`config.mk`:
```
export PLATFORM = asap7
export DESIGN_NAME = frac_reduce
export DESIGN_NICKNAME = d
export VERILOG_FILES = /design/src/rtl/frac_reduce.sv
export SDC_FILE = /design/constraint.sdc
export NUM_CORES = 1
export LEC_CHECK = 0
export ABC_AREA = 0
export CORE_UTILIZATION = 68
export CORNER = TC
export CTS_CLUSTER_DIAMETER = 10
export DETAILED_ROUTE_END_ITERATION = 6
export DONT_BUFFER_PORTS = 1
export HOLD_SLACK_MARGIN = 15.0
export PLACE_DENSITY_LB_ADDON = 0.3
export REMOVE_ABC_BUFFERS = 1
export SYNTH_ARGS = -nofsm -noshare
export SYNTH_HDL_FRONTEND = slang
export SYNTH_SLANG_ARGS = --single-unit
export TNS_END_PERCENT = 30
```
`constraint.sdc`:
```
# times in ps, capacitances in fF
create_clock -name clk -period 600 [get_ports clk]
set_clock_uncertainty 20 [all_clocks]
set_input_delay 90 -clock clk [delete_from_list [all_inputs] [get_ports clk]]
set_output_delay 90 -clock clk [all_outputs]
set_load 1 [all_outputs]
```
`src/rtl/frac_reduce.sv`:
```
// Reduces a fraction num/den by a supplied gcd with one shared restoring divider, numerator first.
// Latency: out_valid rises 2*WIDTH+1 edges after the accepting edge, counting that edge; a zero gcd takes 1 edge.
// Backpressure: in_ready only in IDLE; results held in OUT until out_ready. FRAC_REDUCE_REM_CHECK_EN adds a remainder check.
module frac_reduce #(
    parameter int WIDTH = 8
) (
    input  logic             clk,
    input  logic             rst_n,
    input  logic             in_valid,
    output logic             in_ready,
    input  logic [WIDTH-1:0] num_in,
    input  logic [WIDTH-1:0] den_in,
    input  logic [WIDTH-1:0] gcd_in,
    output logic             out_valid,
    input  logic             out_ready,
    output logic [WIDTH-1:0] num_out,
    output logic [WIDTH-1:0] den_out,
    output logic             div_err
);

    localparam int CW = (WIDTH > 1) ? $clog2(WIDTH) : 1;

    typedef enum logic [1:0] {
        IDLE    = 2'd0,
        DIV_NUM = 2'd1,
        DIV_DEN = 2'd2,
        OUT     = 2'd3
    } state_t;

    state_t           state;
    state_t           state_nx;

    // dvd shifts left each step; quotient bits fill in from the LSB end,
    // so after WIDTH steps it holds the quotient.
    logic [WIDTH-1:0] dvd;
    logic [WIDTH-1:0] den_r;
    logic [WIDTH-1:0] g_r;
    logic [WIDTH-1:0] rem;
    logic [CW-1:0]    cnt;
`ifdef FRAC_REDUCE_REM_CHECK_EN
    logic             num_rem_nz;
`endif

    logic             last;
    logic [WIDTH:0]   rem_sh;
    logic             q_bit;
    logic [WIDTH-1:0] rem_nx;
    logic [WIDTH-1:0] dvd_nx;

    assign in_ready  = (state == IDLE);
    assign out_valid = (state == OUT);
    assign last      = (cnt == CW'(WIDTH - 1));

    // One restoring step: partial remainder is WIDTH+1 bits before the compare,
    // and always fits WIDTH bits afterwards because it ends below g.
    always_comb begin
        rem_sh = {rem, dvd[WIDTH-1]};
        q_bit  = (rem_sh >= {1'b0, g_r});
        rem_nx = q_bit ? WIDTH'(rem_sh - {1'b0, g_r}) : rem_sh[WIDTH-1:0];
        dvd_nx = {dvd[WIDTH-2:0], q_bit};
    end

    always_ff @(posedge clk or negedge rst_n) begin
        if (!rst_n) begin
            state <= IDLE;
        end else begin
            state <= state_nx;
        end
    end

    always_comb begin
        state_nx = state;
        case (state)
            IDLE: begin
                if (in_valid) begin
                    state_nx = (gcd_in == '0) ? OUT : DIV_NUM;
                end
            end
            DIV_NUM: begin
                if (last) begin
                    state_nx = DIV_DEN;
                end
            end
            DIV_DEN: begin
                if (last) begin
                    state_nx = OUT;
                end
            end
            OUT: begin
                if (out_ready) begin
                    state_nx = IDLE;
                end
            end
            default: state_nx = IDLE;
        endcase
    end

    always_ff @(posedge clk or negedge rst_n) begin
        if (!rst_n) begin
            dvd     <= '0;
            den_r   <= '0;
            g_r     <= '0;
            rem     <= '0;
            cnt     <= '0;
            num_out <= '0;
            den_out <= '0;
            div_err <= 1'b0;
`ifdef FRAC_REDUCE_REM_CHECK_EN
            num_rem_nz <= 1'b0;
`endif
        end else begin
            case (state)
                IDLE: begin
                    if (in_valid) begin
                        dvd   <= num_in;
                        den_r <= den_in;
                        g_r   <= gcd_in;
                        rem   <= '0;
                        cnt   <= '0;
                        if (gcd_in == '0) begin
                            num_out <= '0;
                            den_out <= '0;
                            div_err <= 1'b1;
                        end
                    end
                end
                DIV_NUM: begin
                    if (last) begin
                        num_out <= dvd_nx;
                        dvd     <= den_r;
                        rem     <= '0;
                        cnt     <= '0;
`ifdef FRAC_REDUCE_REM_CHECK_EN
                        num_rem_nz <= (rem_nx != '0);
`endif
                    end else begin
                        dvd <= dvd_nx;
                        rem <= rem_nx;
                        cnt <= cnt + CW'(1);
                    end
                end
                DIV_DEN: begin
                    if (last) begin
                        den_out <= dvd_nx;
                        dvd     <= '0;
                        rem     <= '0;
                        cnt     <= '0;
`ifdef FRAC_REDUCE_REM_CHECK_EN
                        div_err    <= num_rem_nz | (rem_nx != '0);
                        num_rem_nz <= 1'b0;
`else
                        div_err <= 1'b0;
`endif
                    end else begin
                        dvd <= dvd_nx;
                        rem <= rem_nx;
                        cnt <= cnt + CW'(1);
                    end
                end
                default: ;
            endcase
        end
    end

endmodule

```
`asap7_excerpts/config.mk`:
```
# Excerpt of asap7/config.mk
# The design's config.mk overrides what is set with ?=.
export DONT_USE_CELLS          = *x1p*_ASAP7* *xp*_ASAP7*
export DONT_USE_CELLS          += SDF* ICG*
export PLACE_DENSITY ?= 0.60
export MIN_ROUTING_LAYER       ?= M2
export MIN_CLK_ROUTING_LAYER   ?= M4
export MAX_ROUTING_LAYER       ?= M7
```
`asap7_excerpts/tech.lef`:
```
# Excerpt of asap7/lef/asap7_tech_1x_201209.lef
LAYER M2
  TYPE ROUTING ;
  DIRECTION HORIZONTAL ;
  WIDTH 0.018 ;
  PITCH 0.045 0.036 ;
END M2
LAYER M3
  TYPE ROUTING ;
  DIRECTION VERTICAL ;
  PITCH 0.036 ;
  WIDTH 0.018 ;
END M3
LAYER M4
  TYPE ROUTING ;
  DIRECTION HORIZONTAL ;
  PITCH 0.048 ;
  WIDTH 0.024 ;
END M4
LAYER M5
  TYPE ROUTING ;
  DIRECTION VERTICAL ;
  PITCH 0.048 ;
  WIDTH 0.024 ;
END M5
LAYER M6
  TYPE ROUTING ;
  DIRECTION HORIZONTAL ;
  PITCH 0.064 ;
  WIDTH 0.032 ;
END M6
LAYER M7
  TYPE ROUTING ;
  DIRECTION VERTICAL ;
  PITCH 0.064 ;
  WIDTH 0.032 ;
  TYPE ROUTING ;
  DIRECTION VERTICAL ;
END M7
# Excerpt of asap7/lef/asap7sc7p5t_28_R_1x_220121a.lef
SITE asap7sc7p5t
  CLASS CORE ;
  SIZE 0.054 BY 0.270 ;
END asap7sc7p5t
```
`asap7_excerpts/setRC.tcl`:
```
# Excerpt of asap7/setRC.tcl
# kohm/um and fF/um, for estimates until the routed wires are extracted.
set_layer_rc -layer M2 -resistance 4.62311E-02 -capacitance 1.84542E-01
set_layer_rc -layer M3 -resistance 3.63251E-02 -capacitance 1.53955E-01
set_layer_rc -layer M4 -resistance 2.03083E-02 -capacitance 1.89434E-01
set_layer_rc -layer M5 -resistance 1.93005E-02 -capacitance 1.71593E-01
set_layer_rc -layer M6 -resistance 1.18619E-02 -capacitance 1.76146E-01
set_layer_rc -layer M7 -resistance 1.25311E-02 -capacitance 1.47030E-01
set_wire_rc -signal -resistance 3.23151E-02 -capacitance 1.73323E-01
set_wire_rc -clock -resistance 5.13971E-02 -capacitance 1.44549E-01
```
`asap7_excerpts/cells.lib`:
```
/* Excerpt of the cell library that the flow read, with its values unchanged. Cells: for some kinds
   of gate, the type with the most instances after synthesis of the first run. Some cells of the
   worst setup path after synthesis of the first run are included. Some of that path's arcs have
   their delay table, in full. Of an arc's conditions, only those that set its delay on the path are
   kept. Further tables are examples, with their first few index points only. All files have the
   units and conditions of the first. Everything else is left out. */
/* asap7/lib/NLDM/asap7sc7p5t_AO_RVT_TT_nldm_211120.lib.gz */
library (asap7sc7p5t_AO_RVT_TT_nldm_211120) {
  delay_model : table_lookup;
  capacitive_load_unit (1,ff);
  leakage_power_unit : "1pW";
  time_unit : "1ps";
  voltage_unit : "1V";
  nom_temperature : 25;
  nom_voltage : 0.7;
  operating_conditions (PVT_0P7V_25C) {
    process : 1;
    temperature : 25;
    voltage : 0.7;
  }
  lu_table_template (delay_template_7x7_x1) {
    variable_1 : input_net_transition;
    variable_2 : total_output_net_capacitance;
  }
  cell (AO21x1_ASAP7_75t_R) {
    area : 0.08748;
    leakage_power () {
      value : 121.333;
    }
    pin (Y) {
      direction : output;
      function : "(A1 * A2) + (B)";
      max_capacitance : 46.08;
    }
    pin (A1) {
      direction : input;
      capacitance : 0.556025;
    }
    pin (A2) {
      direction : input;
      capacitance : 0.57002;
    }
    pin (B) {
      direction : input;
      capacitance : 0.570737;
    }
  }
  cell (AO221x1_ASAP7_75t_R) {
    area : 0.1458;
    pin (Y) {
      direction : output;
      function : "(A1 * A2) + (B1 * B2) + (C)";
      max_capacitance : 46.08;
      timing () {
        related_pin : "B1";
        timing_sense : positive_unate;
        timing_type : combinational;
        when : "(A1 * !A2 * B2 * !C)";
        cell_rise (delay_template_7x7_x1) {
          index_1 ("5, 10, 20, 40, 80, 160, 320");
          index_2 ("0.72, 1.44, 2.88, 5.76, 11.52, 23.04, 46.08");
          values ( \
            "23.0494, 26.8016, 33.2632, 45.0694, 67.9338, 113.379, 204.141", \
            "24.4789, 28.224, 34.6834, 46.4951, 69.3665, 114.813, 205.576", \
            "27.6661, 31.3968, 37.8571, 49.6886, 72.5616, 118.02, 208.786", \
            "33.2897, 37.0929, 43.5859, 55.4481, 78.3367, 123.823, 214.618", \
            "40.9051, 44.8234, 51.5147, 63.5626, 86.6964, 132.112, 222.839", \
            "51.5607, 55.7143, 62.5485, 74.6804, 97.7987, 143.584, 234.422", \
            "65.8643, 70.6425, 78.0826, 90.4022, 113.405, 159.244, 250.142" \
          );
        }
      }
    }
    pin (A1) {
      direction : input;
      capacitance : 0.47191;
    }
    pin (A2) {
      direction : input;
      capacitance : 0.437606;
    }
    pin (B1) {
      direction : input;
      capacitance : 0.517836;
    }
    pin (B2) {
      direction : input;
      capacitance : 0.484954;
    }
    pin (C) {
      direction : input;
      capacitance : 0.481658;
    }
  }
}
/* asap7/lib/NLDM/asap7sc7p5t_INVBUF_RVT_TT_nldm_220122.lib.gz */
library (asap7sc7p5t_INVBUF_RVT_TT_nldm_211120) {
  lu_table_template (delay_template_7x7_x1) {
    variable_1 : input_net_transition;
    variable_2 : total_output_net_capacitance;
  }
  power_lut_template (power_template_7x7_x1) {
    variable_1 : input_transition_time;
    variable_2 : total_output_net_capacitance;
  }
  cell (INVx1_ASAP7_75t_R) {
    area : 0.04374;
    leakage_power () {
      value : 51.1588;
    }
    pin (Y) {
      direction : output;
      function : "!A";
      max_capacitance : 46.08;
      timing () {
        related_pin : "A";
        timing_sense : negative_unate;
        timing_type : combinational;
        cell_fall (delay_template_7x7_x1) {
          index_1 ("5, 10, 20, 40, 80, 160, 320");
          index_2 ("0.72, 1.44, 2.88, 5.76, 11.52, 23.04, 46.08");
          values ( \
            "6.00518, 8.39622, 13.0781, 22.4237, 41.1426, 78.379, 153.031", \
            "7.71302, 10.1596, 14.8368, 24.1492, 42.761, 80.0613, 154.617", \
            "10.1061, 13.3743, 18.4017, 27.697, 46.399, 83.5346, 158.105", \
            "13.269, 17.8226, 24.5832, 35.049, 53.655, 90.7296, 165.181", \
            "17.3575, 23.7179, 33.1966, 47.1425, 68.0362, 105.158, 179.514", \
            "22.5185, 31.2389, 44.3655, 63.7283, 92.1292, 134.491, 208.906", \
            "28.6074, 40.4989, 58.5851, 85.3283, 124.678, 182.428, 267.697" \
          );
        }
      }
      internal_power () {
        related_pin : "A";
        rise_power (power_template_7x7_x1) {
          index_1 ("5, 10, 20");
          index_2 ("0.72, 1.44, 2.88");
          values ( \
            "0.121576, 0.124757, 0.126906", \
            "0.116237, 0.119238, 0.120157", \
            "0.114365, 0.116262, 0.120033" \
          );
        }
      }
    }
    pin (A) {
      direction : input;
      capacitance : 0.619928;
    }
  }
}
/* asap7/lib/NLDM/asap7sc7p5t_OA_RVT_TT_nldm_211120.lib.gz */
library (asap7sc7p5t_OA_RVT_TT_nldm_211120) {
  lu_table_template (delay_template_7x7_x1) {
    variable_1 : input_net_transition;
    variable_2 : total_output_net_capacitance;
  }
  cell (OA21x2_ASAP7_75t_R) {
    area : 0.10206;
    pin (Y) {
      direction : output;
      function : "(A1 * B) + (A2 * B)";
      max_capacitance : 92.16;
      timing () {
        related_pin : "A2";
        timing_sense : positive_unate;
        timing_type : combinational;
        cell_fall (delay_template_7x7_x1) {
          index_1 ("5, 10, 20, 40, 80, 160, 320");
          index_2 ("1.44, 2.88, 5.76, 11.52, 23.04, 46.08, 92.16");
          values ( \
            "23.7496, 27.2029, 32.9431, 43.0255, 62.0723, 99.6304, 174.522", \
            "25.1128, 28.5773, 34.3032, 44.415, 63.4473, 101.005, 175.893", \
            "28.2634, 31.7266, 37.4671, 47.5623, 66.6215, 104.268, 179.098", \
            "34.282, 37.7652, 43.53, 53.5663, 72.6427, 110.264, 185.039", \
            "42.9291, 46.6267, 52.5942, 62.9456, 82.053, 119.585, 194.456", \
            "55.0393, 59.0121, 65.3016, 75.7632, 95.0174, 132.842, 207.39", \
            "71.4792, 75.9554, 82.7653, 93.5677, 112.82, 150.28, 225.441" \
          );
        }
      }
    }
    pin (A1) {
      direction : input;
      capacitance : 0.554684;
    }
    pin (A2) {
      direction : input;
      capacitance : 0.584891;
    }
    pin (B) {
      direction : input;
      capacitance : 0.572654;
    }
  }
}
/* asap7/lib/NLDM/asap7sc7p5t_SEQ_RVT_TT_nldm_220123.lib */
library (asap7sc7p5t_SEQ_RVT_TT_nldm_220123) {
  power_lut_template (passive_power_template_7x1) {
    variable_1 : input_transition_time;
  }
  cell (DFFASRHQNx1_ASAP7_75t_R) {
    area : 0.37908;
    leakage_power () {
      value : 288.555;
    }
    pin (QN) {
      direction : output;
      function : "IQN";
      max_capacitance : 46.08;
    }
    pin (CLK) {
      direction : input;
      capacitance : 0.462899;
      internal_power () {
        when : "(!D * !RESETN * !SETN * !QN)";
        rise_power (passive_power_template_7x1) {
          index_1 ("5, 10, 20");
          values ( \
            "0.267014, 0.264108, 0.259228" \
          );
        }
      }
    }
    pin (D) {
      direction : input;
      capacitance : 0.561679;
    }
    pin (RESETN) {
      direction : input;
      capacitance : 0.73979;
    }
    pin (SETN) {
      direction : input;
      capacitance : 1.07945;
    }
    ff (IQN,IQNN) {
      clear : "!SETN";
      clocked_on : "CLK";
      next_state : "!D";
      preset : "!RESETN";
    }
  }
}
/* asap7/lib/NLDM/asap7sc7p5t_SIMPLE_RVT_TT_nldm_211120.lib.gz */
library (asap7sc7p5t_SIMPLE_RVT_TT_nldm_211120) {
  cell (NAND2x1_ASAP7_75t_R) {
    area : 0.08748;
    leakage_power () {
      value : 91.2355;
    }
    pin (Y) {
      direction : output;
      function : "(!A) + (!B)";
      max_capacitance : 46.08;
    }
    pin (A) {
      direction : input;
      capacitance : 0.990183;
    }
    pin (B) {
      direction : input;
      capacitance : 0.990331;
    }
  }
}
```
Word level (Yosys, flattened, before mapping). Index checks and enable logic that the tools add are counted. W data, S select, Z words.

Add/sub/neg operators: 2. Order comparisons: 1. Equality and inequality tests: 9. Multiplexer cells: 26. Reductions and logical operators: 13.

Operators with widths (number): $mux W8 (9); $pmux W8 S2 (3); $pmux W8 S3 (1); $reduce_and A4 Y1 (3); $mux W2 (5); $ge A9 B8 Y1 (1); $logic_not A8 Y1 (1); $pmux W2 S4 (1); $sub A8 B8 Y8 (1); $mux W3 (2); $ne A2 B2 Y1 const B (3); $pmux W3 S2 (1); $reduce_and A2 Y1 (3); $reduce_bool A2 Y1 (3); $eq A2 B2 Y1 const B (2); $ne A2 B1 Y1 const B (2); $add A3 B1 Y3 const B (1); $eq A3 B3 Y1 const B (1); $mux W1 (3); $reduce_bool A3 Y1 (1); $eq A2 B1 Y1 const B (1); $logic_not A2 Y1 (1); $pmux W1 S2 (1); $reduce_or A2 Y1 (1).

Register bits after elaboration: 54. Input bits: 28. Output and inout bits: 19. Word-level logic and storage cells: 60.

Logic depth before layout (Yosys ltp). Gate-level depths: netlist of the first run.

Depth after elaboration: 4. Depth in mapped cells: 12. Gate-level depth less buffers: 12.

Least setup slack after synthesis of the first run. No wires, ideal clock.

Path kind: register to register. Start: register g_r[0]. End: register rem[7]. Setup time: 21.2 ps. Arrival time: 339.0 ps. Required time: 558.8 ps. Setup slack: 219.7 ps. Stages on the path, launching flop included: 13. Period minus slack after synthesis: 380.3 ps. Path through: DFFASRHQNx1 INVx1 AND2x2 FAx1 INVx1 FAx1 INVx1 MAJx2 MAJx2 OA21x2 XNOR2x2 OAI21x1 AO221x1.

Cells in the longest elaborated chain, start to end: 4. Elaborated cells on any way between the ends: 5. Those cells by class: add/sub: 1; order compare: 1; mux: 3.

RTL lines: start: declaration (RTL line 37) `logic [WIDTH-1:0] g_r;`; start signal: assignment (RTL line 117) `g_r <= gcd_in;`; $sub A8 B8 Y8 / $ge A9 B8 Y1 (equally long branches) (RTL line 59, 58); $mux W8 (*) (RTL line 59) `rem_nx = q_bit ? WIDTH'(rem_sh - {1'b0, g_r}) : rem_sh[WIDTH-1:0];`; $mux W8 (*) (RTL line 128, 143); $pmux W8 S2 (*) (RTL line 112) `case (state)`; end signal: assignment (RTL line 138) `rem <= rem_nx;`; end signal: assignment (RTL line 156) `rem <= rem_nx;`; end: declaration (RTL line 38) `logic [WIDTH-1:0] rem;`.

Mark *: on every way between the ends. The rest lies on a longest branch, timed or not. A chain may end at the register's enable or synchronous reset.

Worst setup path after layout of the first run. Same ends and word-level chain as after synthesis.

Cells and area after synthesis of the first run, for the excerpt's cell types.
Cells by type: DFFASRHQNx1 (number 54, area 20.470 um^2); INVx1 (number 44, area 1.925 um^2); AO21x1 (number 22, area 1.925 um^2); NAND2x1 (number 17, area 1.487 um^2); OA21x2 (number 14, area 1.429 um^2); AO221x1 (number 6, area 0.875 um^2); types not in the excerpt (28) (number 138, area 15.367 um^2); total (number 295, area 43.478 um^2).

Worst setup path after synthesis of the first run, arc by arc. No wires, ideal clock.

Path kind: register to register. Launch clock arrival: 0.0 ps.

Arc by arc: DFFASRHQNx1 (timing arc CLK->QN, edge in and out rise->rise, slew at the input 0.0 ps, load capacitance 3.29 fF, arc delay 65.3 ps); INVx1 (timing arc A->Y, edge in and out rise->fall, slew at the input 42.7 ps, load capacitance 0.89 fF, arc delay 14.7 ps); AND2x2 (timing arc A->Y, edge in and out fall->fall, slew at the input 16.0 ps, load capacitance 1.49 fF, arc delay 24.1 ps); FAx1 (timing arc CI->CON, edge in and out fall->rise, slew at the input 11.2 ps, load capacitance 0.62 fF, arc delay 19.6 ps); INVx1 (timing arc A->Y, edge in and out rise->fall, slew at the input 37.2 ps, load capacitance 2.45 fF, arc delay 21.8 ps); FAx1 (timing arc CI->CON, edge in and out fall->rise, slew at the input 24.6 ps, load capacitance 1.56 fF, arc delay 31.5 ps); INVx1 (timing arc A->Y, edge in and out rise->fall, slew at the input 51.5 ps, load capacitance 0.96 fF, arc delay 16.1 ps); MAJx2 (timing arc C->Y, edge in and out fall->fall, slew at the input 18.0 ps, load capacitance 0.96 fF, arc delay 29.8 ps); MAJx2 (timing arc C->Y, edge in and out fall->fall, slew at the input 11.7 ps, load capacitance 0.58 fF, arc delay 27.1 ps); OA21x2 (timing arc A2->Y, edge in and out fall->fall, slew at the input 10.5 ps, load capacitance 1.39 fF, arc delay 25.2 ps); XNOR2x2 (timing arc B->Y, edge in and out fall->fall, slew at the input 11.2 ps, load capacitance 1.39 fF, arc delay 27.6 ps); OAI21x1 (timing arc A2->Y, edge in and out fall->rise, slew at the input 11.9 ps, load capacitance 0.52 fF, arc delay 11.4 ps); AO221x1 (timing arc B1->Y, edge in and out rise->rise, slew at the input 14.3 ps, load capacitance 0.56 fF, arc delay 25.0 ps).

Arrival time: 339.0 ps. Required time: 558.8 ps. Setup slack: 219.7 ps.

==> key figures, run 1 <==
STA
  • Highest clock rate: 2490 MHz
  • Unrepaired setup endpoints after global routing: no
  • Tmin final: 402 ps
  • Final cycle utilization of the critical path: 0.670
  • Hold slack: 19.6 ps
  • Worst-margin pin slew: 231 ps
  • Final setup violation count: 0
  • Slew margin rel.: 0.278
  • Max-slew violation count: 0
  • Setup TNS: 0 ps
  • Fin. Hold Viols: 0

Setup path
  • Critical Path Max Stage Delay: 82 ps
  • Required @ worst endpoint: 625 ps
  • Worst path most repeated cell: INVx1
  • Worst setup EP type: register
  • R2R Setup Slk: 198 ps
  • Crit-path slowest cell: DFFASRHQNx1
  • CP delay by family, top: adder cells
  • Crit Path Class: reg -> reg
  • CP arrival: 427 ps
  • CP max FO: 4
  • CP cell instances: INVx1 -> AND2x2 -> FAx1 -> INVx1 -> FAx1 -> INVx1 -> MAJx2 -> MAJx2 -> OA21x2 -> XNOR2x2 -> OAI21x1 -> AO221x1
  • Worst setup SP type: register
  • WP buf/inv: 3

Yosys
  • Post-Synthesis Cells: 295
  • Cell Area, Synth: 43.5 um2
  • Syn. warnings: 1
  • Share of the synthesized area in the top cell type: 0.471
  • Top cells by area, synth: DFFASRHQNx1, OAI22x1, AO21x1
  • Synth Flop Type: DFFASRHQNx1
  • Synth area leader: DFFASRHQNx1
  • Top-count cell post-synth: DFFASRHQNx1
  • Seq/Total Area, Yosys: 0.471
  • Seq cells post-synth: 54
  • Synth unique cells: 34
  • Avg Inst Size Synth: 0.147 um2
  • Post-synth top cells: DFFASRHQNx1, INVx1, AO21x1
  • Post-synthesis async set-or-reset flop share: 1.00

Clock tree
  • Clk slew on worst S/H paths: 55 ps
  • H-tree lvl count: 2
  • CTS tree: built
  • Post-CTS setup buffers: 0
  • Clk root buf: BUFx2
  • TritonCTS Buffers: 5
  • Clock buffer depth: 2
  • Worst-Skew Late Latency: 62 ps
  • Sink Count: 54

Global route
  • Total gr overflow: 0
  • Largest net degree at the start of global routing: 55
  • GRT Total Usage: 0.0966
  • Vias in the first global route: 2683
  • First-pass GRT wire length: 1250 um

Placement
  • Port Buffers: 0
  • Final HPWL DP: 554 um
  • DP Area: 46.3 um2
  • GPL Wtd Cong: 0.568

Drt
  • M4 WL: 92 um
  • M3 routed WL: 374 um
  • Wirelength per Cell: 1.83 um
  • Initial drt markers: 98
  • Drt drc: 0
  • Vias/cell: 7.12
  • Final ANT Viol Nets: 0
  • Routed length on M2: 278 um
  • Initial DRT Pass Iterations: 4
  • Vias: 3027
  • WL final: 777 um

Cells and area
  • Filler Cells Inserted: 312
  • Finished Core Util: 0.784
  • ANT cells: 0
  • Design area: 48.8 um2
  • Fin nets: 396
  • Area growth from synthesis to layout: 12.1%
  • Multi-input logic area: 19.5 um2
  • Reg area: 20.5 um2
  • Layout cell share with drive strength beyond 1: 0.237

Floorplanning
  • Die Height: 10.0 um
  • FP Rows: 29
  • Initial Utilization: 0.700
  • Core area: 62.2 um2
  • I/O pin count: 47
  • Die area: 99.9 um2
  • Die Wd: 10.0 um

Power
  • Pwr dens: 13000 nW/um2
  • Worst VDD drop: 3.38 mV
  • P_leak: 28.5 nW

Flow run
  • # Max-Cap Violations: 0

Run status
  • Status: complete, no violations

Hold path
  • Hold crit path type: in -> reg
## cells by family after synthesis
logic type | synth area share
compound gates | 0.258
simple gates | 0.132
buf+inv | 0.0788
flops | 0.471
fa+ha+maj | 0.0335
xor+xnor | 0.0258
other cells | 0.00101
## power breakdown
| group | switching [mW] | internal, mW |
|---|---|---|
| combinational | 0.180 | 0.181 |
| clock | 0.0375 | 0.0119 |
| sequential | 0.0601 | 0.165 |
| total | 0.278 | 0.358 |
## worst paths after layout
check	from	end	cells after the start
max	g_r[0]	rem[7]	12
min	gcd_in[4]	g_r[4]	2
max reg2reg	g_r[0]	rem[7]	12
min reg2reg	den_out[0]	den_out[0]	1
max in group asynchronous	rst_n	rem[1]	1
min in group asynchronous	rst_n	g_r[6]	1
## cells in the final DEF (no fill, tap or decap), types with 2 or more instances in the layout
cell / instances
AND2x2: 4
AND3x1: 9
AO21x1: 22
AO221x1: 6
AO22x1: 4
AO32x1: 5
AOI21x1: 6
BUFx2: 29
DFFASRHQNx1: 54
FAx1: 2
INVx1: 44
INVx2: 3
INVx6: 2
MAJx2: 8
NAND2x1: 17
NOR2x1: 17
OA211x2: 10
OA21x2: 14
OAI21x1: 10
OAI22x1: 16
OR2x2: 4
OR3x1: 10
TIEHIx1: 54
XNOR2x2: 6
## final cells by class
type                            count  share of cell area
Sequential cell                    54               0.420
Inverter                           48              0.0449
Clock buffer                        5             0.00748
Clock inverter                      3             0.00628
Tap cell                           58              0.0347
Tie cell                           54              0.0484
Timing Repair Buffer               25              0.0377
Multi-Input combinational cell    178               0.401
## state kept, by name, summed over array words and instances (netlist names)
| register | flops |
|---|---|
| cnt | 3 |
| den_out | 8 |
| den_r | 8 |
| div_err | 1 |
| dvd | 8 |
| g_r | 8 |
| num_out | 8 |
| rem | 8 |
| state | 2 |
## stage by stage
stage / power [mW] / setup WS (ps) / std cells
floorplan: 0.543 / 220 / 334
global placement: 0.575 / 214 / 393
detailed placement: 0.582 / 205 / 393
CTS: 0.632 / 197 / 418
global route: 0.658 / 188 / 425
finish: 0.636 / 198 / 425
## timing repair
item,4_1_cts,5_1_grt
resized for setup,0,0
hold buffers,17,7
endpoints found under the hold margin,70,7
## routing by layer
metal  global-route usage  part of all wire  up-vias
M4                 0.0312              0.12       30
M7                      0                 0        -
M2                  0.230              0.36     1658
M5                 0.0308             0.041        0
M3                  0.182              0.48      244
M1                      -                 -     1095
M6                      0                 0        0
## worst register-to-register path, delay by kind of cell (launching register included)
family,cells,stage delay (ps)
adder cells (fa/ha/maj),4,111
flip-flops,1,82
AO/OA/AOI/OAI,3,64
buffers and inverters,3,58
XOR/XNOR,1,28
AND/OR/NAND/NOR,1,25
No activity file was read; power rests on OpenSTA's default activity.
==> inputs of run 2 (changes only) <==
--- a/config.mk
+++ b/config.mk
@@ -5,8 +5,8 @@
 export SDC_FILE = /design/constraint.sdc
 export NUM_CORES = 1
 export LEC_CHECK = 0
-export ABC_AREA = 0
-export CORE_UTILIZATION = 68
+export ABC_AREA = 1
+export CORE_UTILIZATION = 63
 export CORNER = TC
 export CTS_CLUSTER_DIAMETER = 10
 export DETAILED_ROUTE_END_ITERATION = 6
==> constraint.sdc (replaced) <==
# times in ps, capacitances in fF
create_clock -name clk -period 390 [get_ports clk]
set_clock_uncertainty 20 [all_clocks]
set_input_delay 58.5 -clock clk [delete_from_list [all_inputs] [get_ports clk]]
set_output_delay 58.5 -clock clk [all_outputs]
set_load 1 [all_outputs]
==> run 2 against run 1 <==
Routed wire length rose by 21%. Largest power group unchanged. Maximum frequency increased by 12%. Count of clock-buffer cells in the layout up 1. Clock power is 37% higher. Sequential share of layout area decreased by 5.2 points. First-iteration DRC count decreased by 29%. Cell count up 18%. Combinational power grew 110%.
==> key figures, run 2 <==
Floorplanning
  • FP Rows: 31 (+6.9%)
  • I/O pin count: 47 (unchanged)
  • Initial Utilization: 0.648 (-0.0519)
  • Core area: 71.0 um2 (+14%)
  • Die Wd: 10.5 um (+5.4%)
  • Die Height: 10.5 um (+5.4%)
  • Die area: 111 um2 (+11%)

Placement
  • DP Area: 49.8 um2 (+7.5%)
  • Port Buffers: 0 (unchanged)
  • DP Worst Slack: 39.2 ps (-166 ps)
  • GPL Wtd Cong: 0.555 (-2.3%)
  • Final HPWL DP: 613 um (+11%)

Setup path
  • R2R cell count: 9 (-3)
  • CP delay by family, top: compound AO/OA/AOI/OAI gates
  • Worst path most repeated cell: OAI21x1
  • Crit-path slowest cell: DFFASRHQNx1
  • CP arrival: 378 ps (-49 ps)
  • CP cell instances: INVx2 -> NOR2x1 -> AOI21x1 -> INVx2 -> OAI21x1 -> AOI21x1 -> INVx1 -> OAI21x1 -> OAI21x1
  • CP max FO: 16 (+12)
  • Worst setup SP type: register
  • Critical Path Max Stage Delay: 86 ps (+4 ps)
  • Crit. path cell count: 9 (-3)
  • WP buf/inv: 3 (unchanged)
  • Required @ worst endpoint: 410 ps (-216 ps)
  • Worst setup EP type: register
  • Crit Path Class: reg -> reg

Drt
  • Routed length on M2: 280 um (+0.72%)
  • M4 WL: 111 um (+21%)
  • Wirelength per Cell: 1.88 um (+2.6%)
  • Initial drt markers: 70 (-29%)
  • M3 routed WL: 514 um (+37%)
  • Initial DRT Pass Iterations: 3 (-1)
  • Vias/cell: 6.53 (-8.4%)
  • Final ANT Viol Nets: 0 (unchanged)
  • Drt drc: 0 (unchanged)
  • Highest routing layer actually used: M5
  • Vias: 3263 (+7.8%)
  • WL final: 938 um (+21%)

Cells and area
  • Reg area: 20.5 um2 (unchanged)
  • Design area: 55.6 um2 (+14%)
  • Layout cell share with drive strength beyond 1: 0.317 (+0.0803)
  • Filler Cells Inserted: 325 (+4.2%)
  • ANT cells: 0 (unchanged)
  • Most frequent cells in the layout: BUFx2, DFFASRHQNx1, TIEHIx1
  • Area growth from synthesis to layout: 21.1%
  • Commonest non-fill, non-tap cell in the layout: BUFx2
  • Fin nets: 468 (+18%)
  • Multi-input logic area: 22.2 um2 (+14%)

STA
  • Fin. Hold Viols: 0 (unchanged)
  • Final cycle utilization of the critical path: 0.919 (+0.249)
  • Max-slew violation count: 0 (unchanged)
  • Slew margin rel.: 0.262 (-0.0163)
  • Worst-margin pin slew: 236 ps (+5.21 ps)
  • Highest clock rate: 2790 MHz (+12%)
  • Unrepaired setup endpoints after global routing: no
  • Final setup margin: 31.5 ps (-166 ps)
  • Tmin final: 358 ps (-43.6 ps)
  • Final setup violation count: 0 (unchanged)

Yosys
  • Synth area leader: DFFASRHQNx1
  • Seq/Total Area, Yosys: 0.445 (-0.0254)
  • Post-synth top cells: DFFASRHQNx1, INVx1, NOR2x1
  • Post-synthesis async set-or-reset flop share: 1.00 (unchanged)
  • Top cells by area, synth: DFFASRHQNx1, NOR2x1, OAI22x1
  • Seq cells post-synth: 54 (unchanged)
  • Share of the synthesized area in the top cell type: 0.445 (-0.0254)
  • Synth Flop Type: DFFASRHQNx1
  • Synth unique cells: 32 (-5.9%)
  • Avg Inst Size Synth: 0.150 um2 (+1.6%)
  • Top-count cell post-synth: DFFASRHQNx1
  • Post-Synthesis Cells: 307 (+4.1%)
  • Cell Area, Synth: 46.0 um2 (+5.7%)
  • Syn. warnings: 1 (unchanged)

Global route
  • Total gr overflow: 0 (unchanged)
  • GRT Total Usage: 0.107 (+0.0102)
  • Largest net degree at the start of global routing: 55 (unchanged)
  • First-pass GRT wire length: 1520 um (+22%)
  • Vias in the first global route: 3210 (+20%)

Flow run
  • # Max-Cap Violations: 0 (unchanged)

Clock tree
  • H-tree lvl count: 2 (unchanged)
  • Clk root buf: BUFx2
  • Clk slew on worst S/H paths: 49 ps (-7 ps)
  • Worst-Skew Late Latency: 59 ps (-3 ps)
  • TritonCTS Buffers: 5 (unchanged)
  • Clock buffer depth: 2 (unchanged)
  • Sink Count: 54 (unchanged)
  • Post-CTS setup buffers: 0 (unchanged)
  • CTS tree: built

Power
  • Int Power: 0.627 mW (+75%)
  • Worst VDD drop: 5.77 mV (+70%)
  • P_leak: 34.2 nW (+20%)
  • Flop pwr share: 0.303 (-0.051)
  • Pwr dens: 21100 nW/um2 (+62%)
  • Sw Share: 0.466 (+0.0290)
  • Logic pwr share: 0.639 (+0.071)
  • P_sw: 0.547 mW (+97%)
  • Clock share of power: 0.058 (-0.020)

Hold path
  • Hold crit path type: in -> async

Run status
  • Status: complete, no violations
-- run 2: changes by cell type after synthesis, sizes merged, moves of 9 or more --
cell and delta:
AOI21 +9, NOR2 +27, OAI21 +9, OR3 -10, OA21 -10, OA211 -10
-- run 2: metal layers --
metal	GRT usage	vias to the layer above
M1	-	1207
M2	0.216	1756
M3	0.248	263
M4	0.0256	37
M5	0.0251	0
M6	0	0
M7	0	-
-- run 2: final timing paths --
kind / startpoint / end / slack (ps)
min reg2reg: num_out[3] / num_out[3] / 35
max: rem[3] / rem[7] / 32
min in group clk: den_in[4] / den_r[4] / 23
min: rst_n / dvd[4] / 21
max reg2reg: rem[3] / rem[7] / 32
max in group asynchronous: rst_n / g_r[3] / 281
-- run 2: repair_timing --
item,CTS,global route
hold buffers,73,0
hold endpoints to repair,80,0
setup endpoints to repair,0,0
gates resized for setup,0,0
-- run 2: metrics by stage --
stage                     power (mW)  TNS (ps)  std cells   util  hold WS [ps]
after global routing            1.22         0        500  0.784          21.2
after global placement          1.01         0        420  0.702          18.2
final                           1.17         0        500  0.784          20.8
after CTS                       1.17         0        500  0.784          22.5
after floorplan                0.936     -7.69        348      -          17.3
after detailed placement        1.02         0        420  0.702          18.1
-- run 2: final cells by class --
class / count / area share
Multi-Input combinational cell: 194 / 0.399
Sequential cell: 54 / 0.368
Timing Repair Buffer: 83 / 0.111
Tie cell: 54 / 0.0425
Inverter: 46 / 0.0377
Tap cell: 62 / 0.0325
Clock buffer: 6 / 0.00786
Clock inverter: 1 / 0.00157
-- run 2: logic make-up (layout without fill, tap and decap cells) --
| family | after synthesis | after routing | synth area share |
|---|---|---|---|
| AO/OA/AOI/OAI | 98 | 98 | 0.253 |
| XOR/XNOR | 14 | 14 | 0.0489 |
| adder cells (fa/ha/maj) | 2 | 2 | 0.00888 |
| buffers and inverters | 58 | 136 | 0.0711 |
| flip-flops | 54 | 54 | 0.445 |
| other | 1 | 54 | 0.000952 |
| AND/OR/NAND/NOR | 80 | 80 | 0.172 |
-- run 2: power groups by stage --
stage | logic, mW | clock network, mW | registers [mW]
floorplan | 0.581 | 0 | 0.354
global placement | 0.655 | 0 | 0.359
detailed placement | 0.663 | 0 | 0.360
CTS | 0.744 | 0.0674 | 0.354
global route | 0.784 | 0.0717 | 0.361
finish | 0.751 | 0.0677 | 0.356
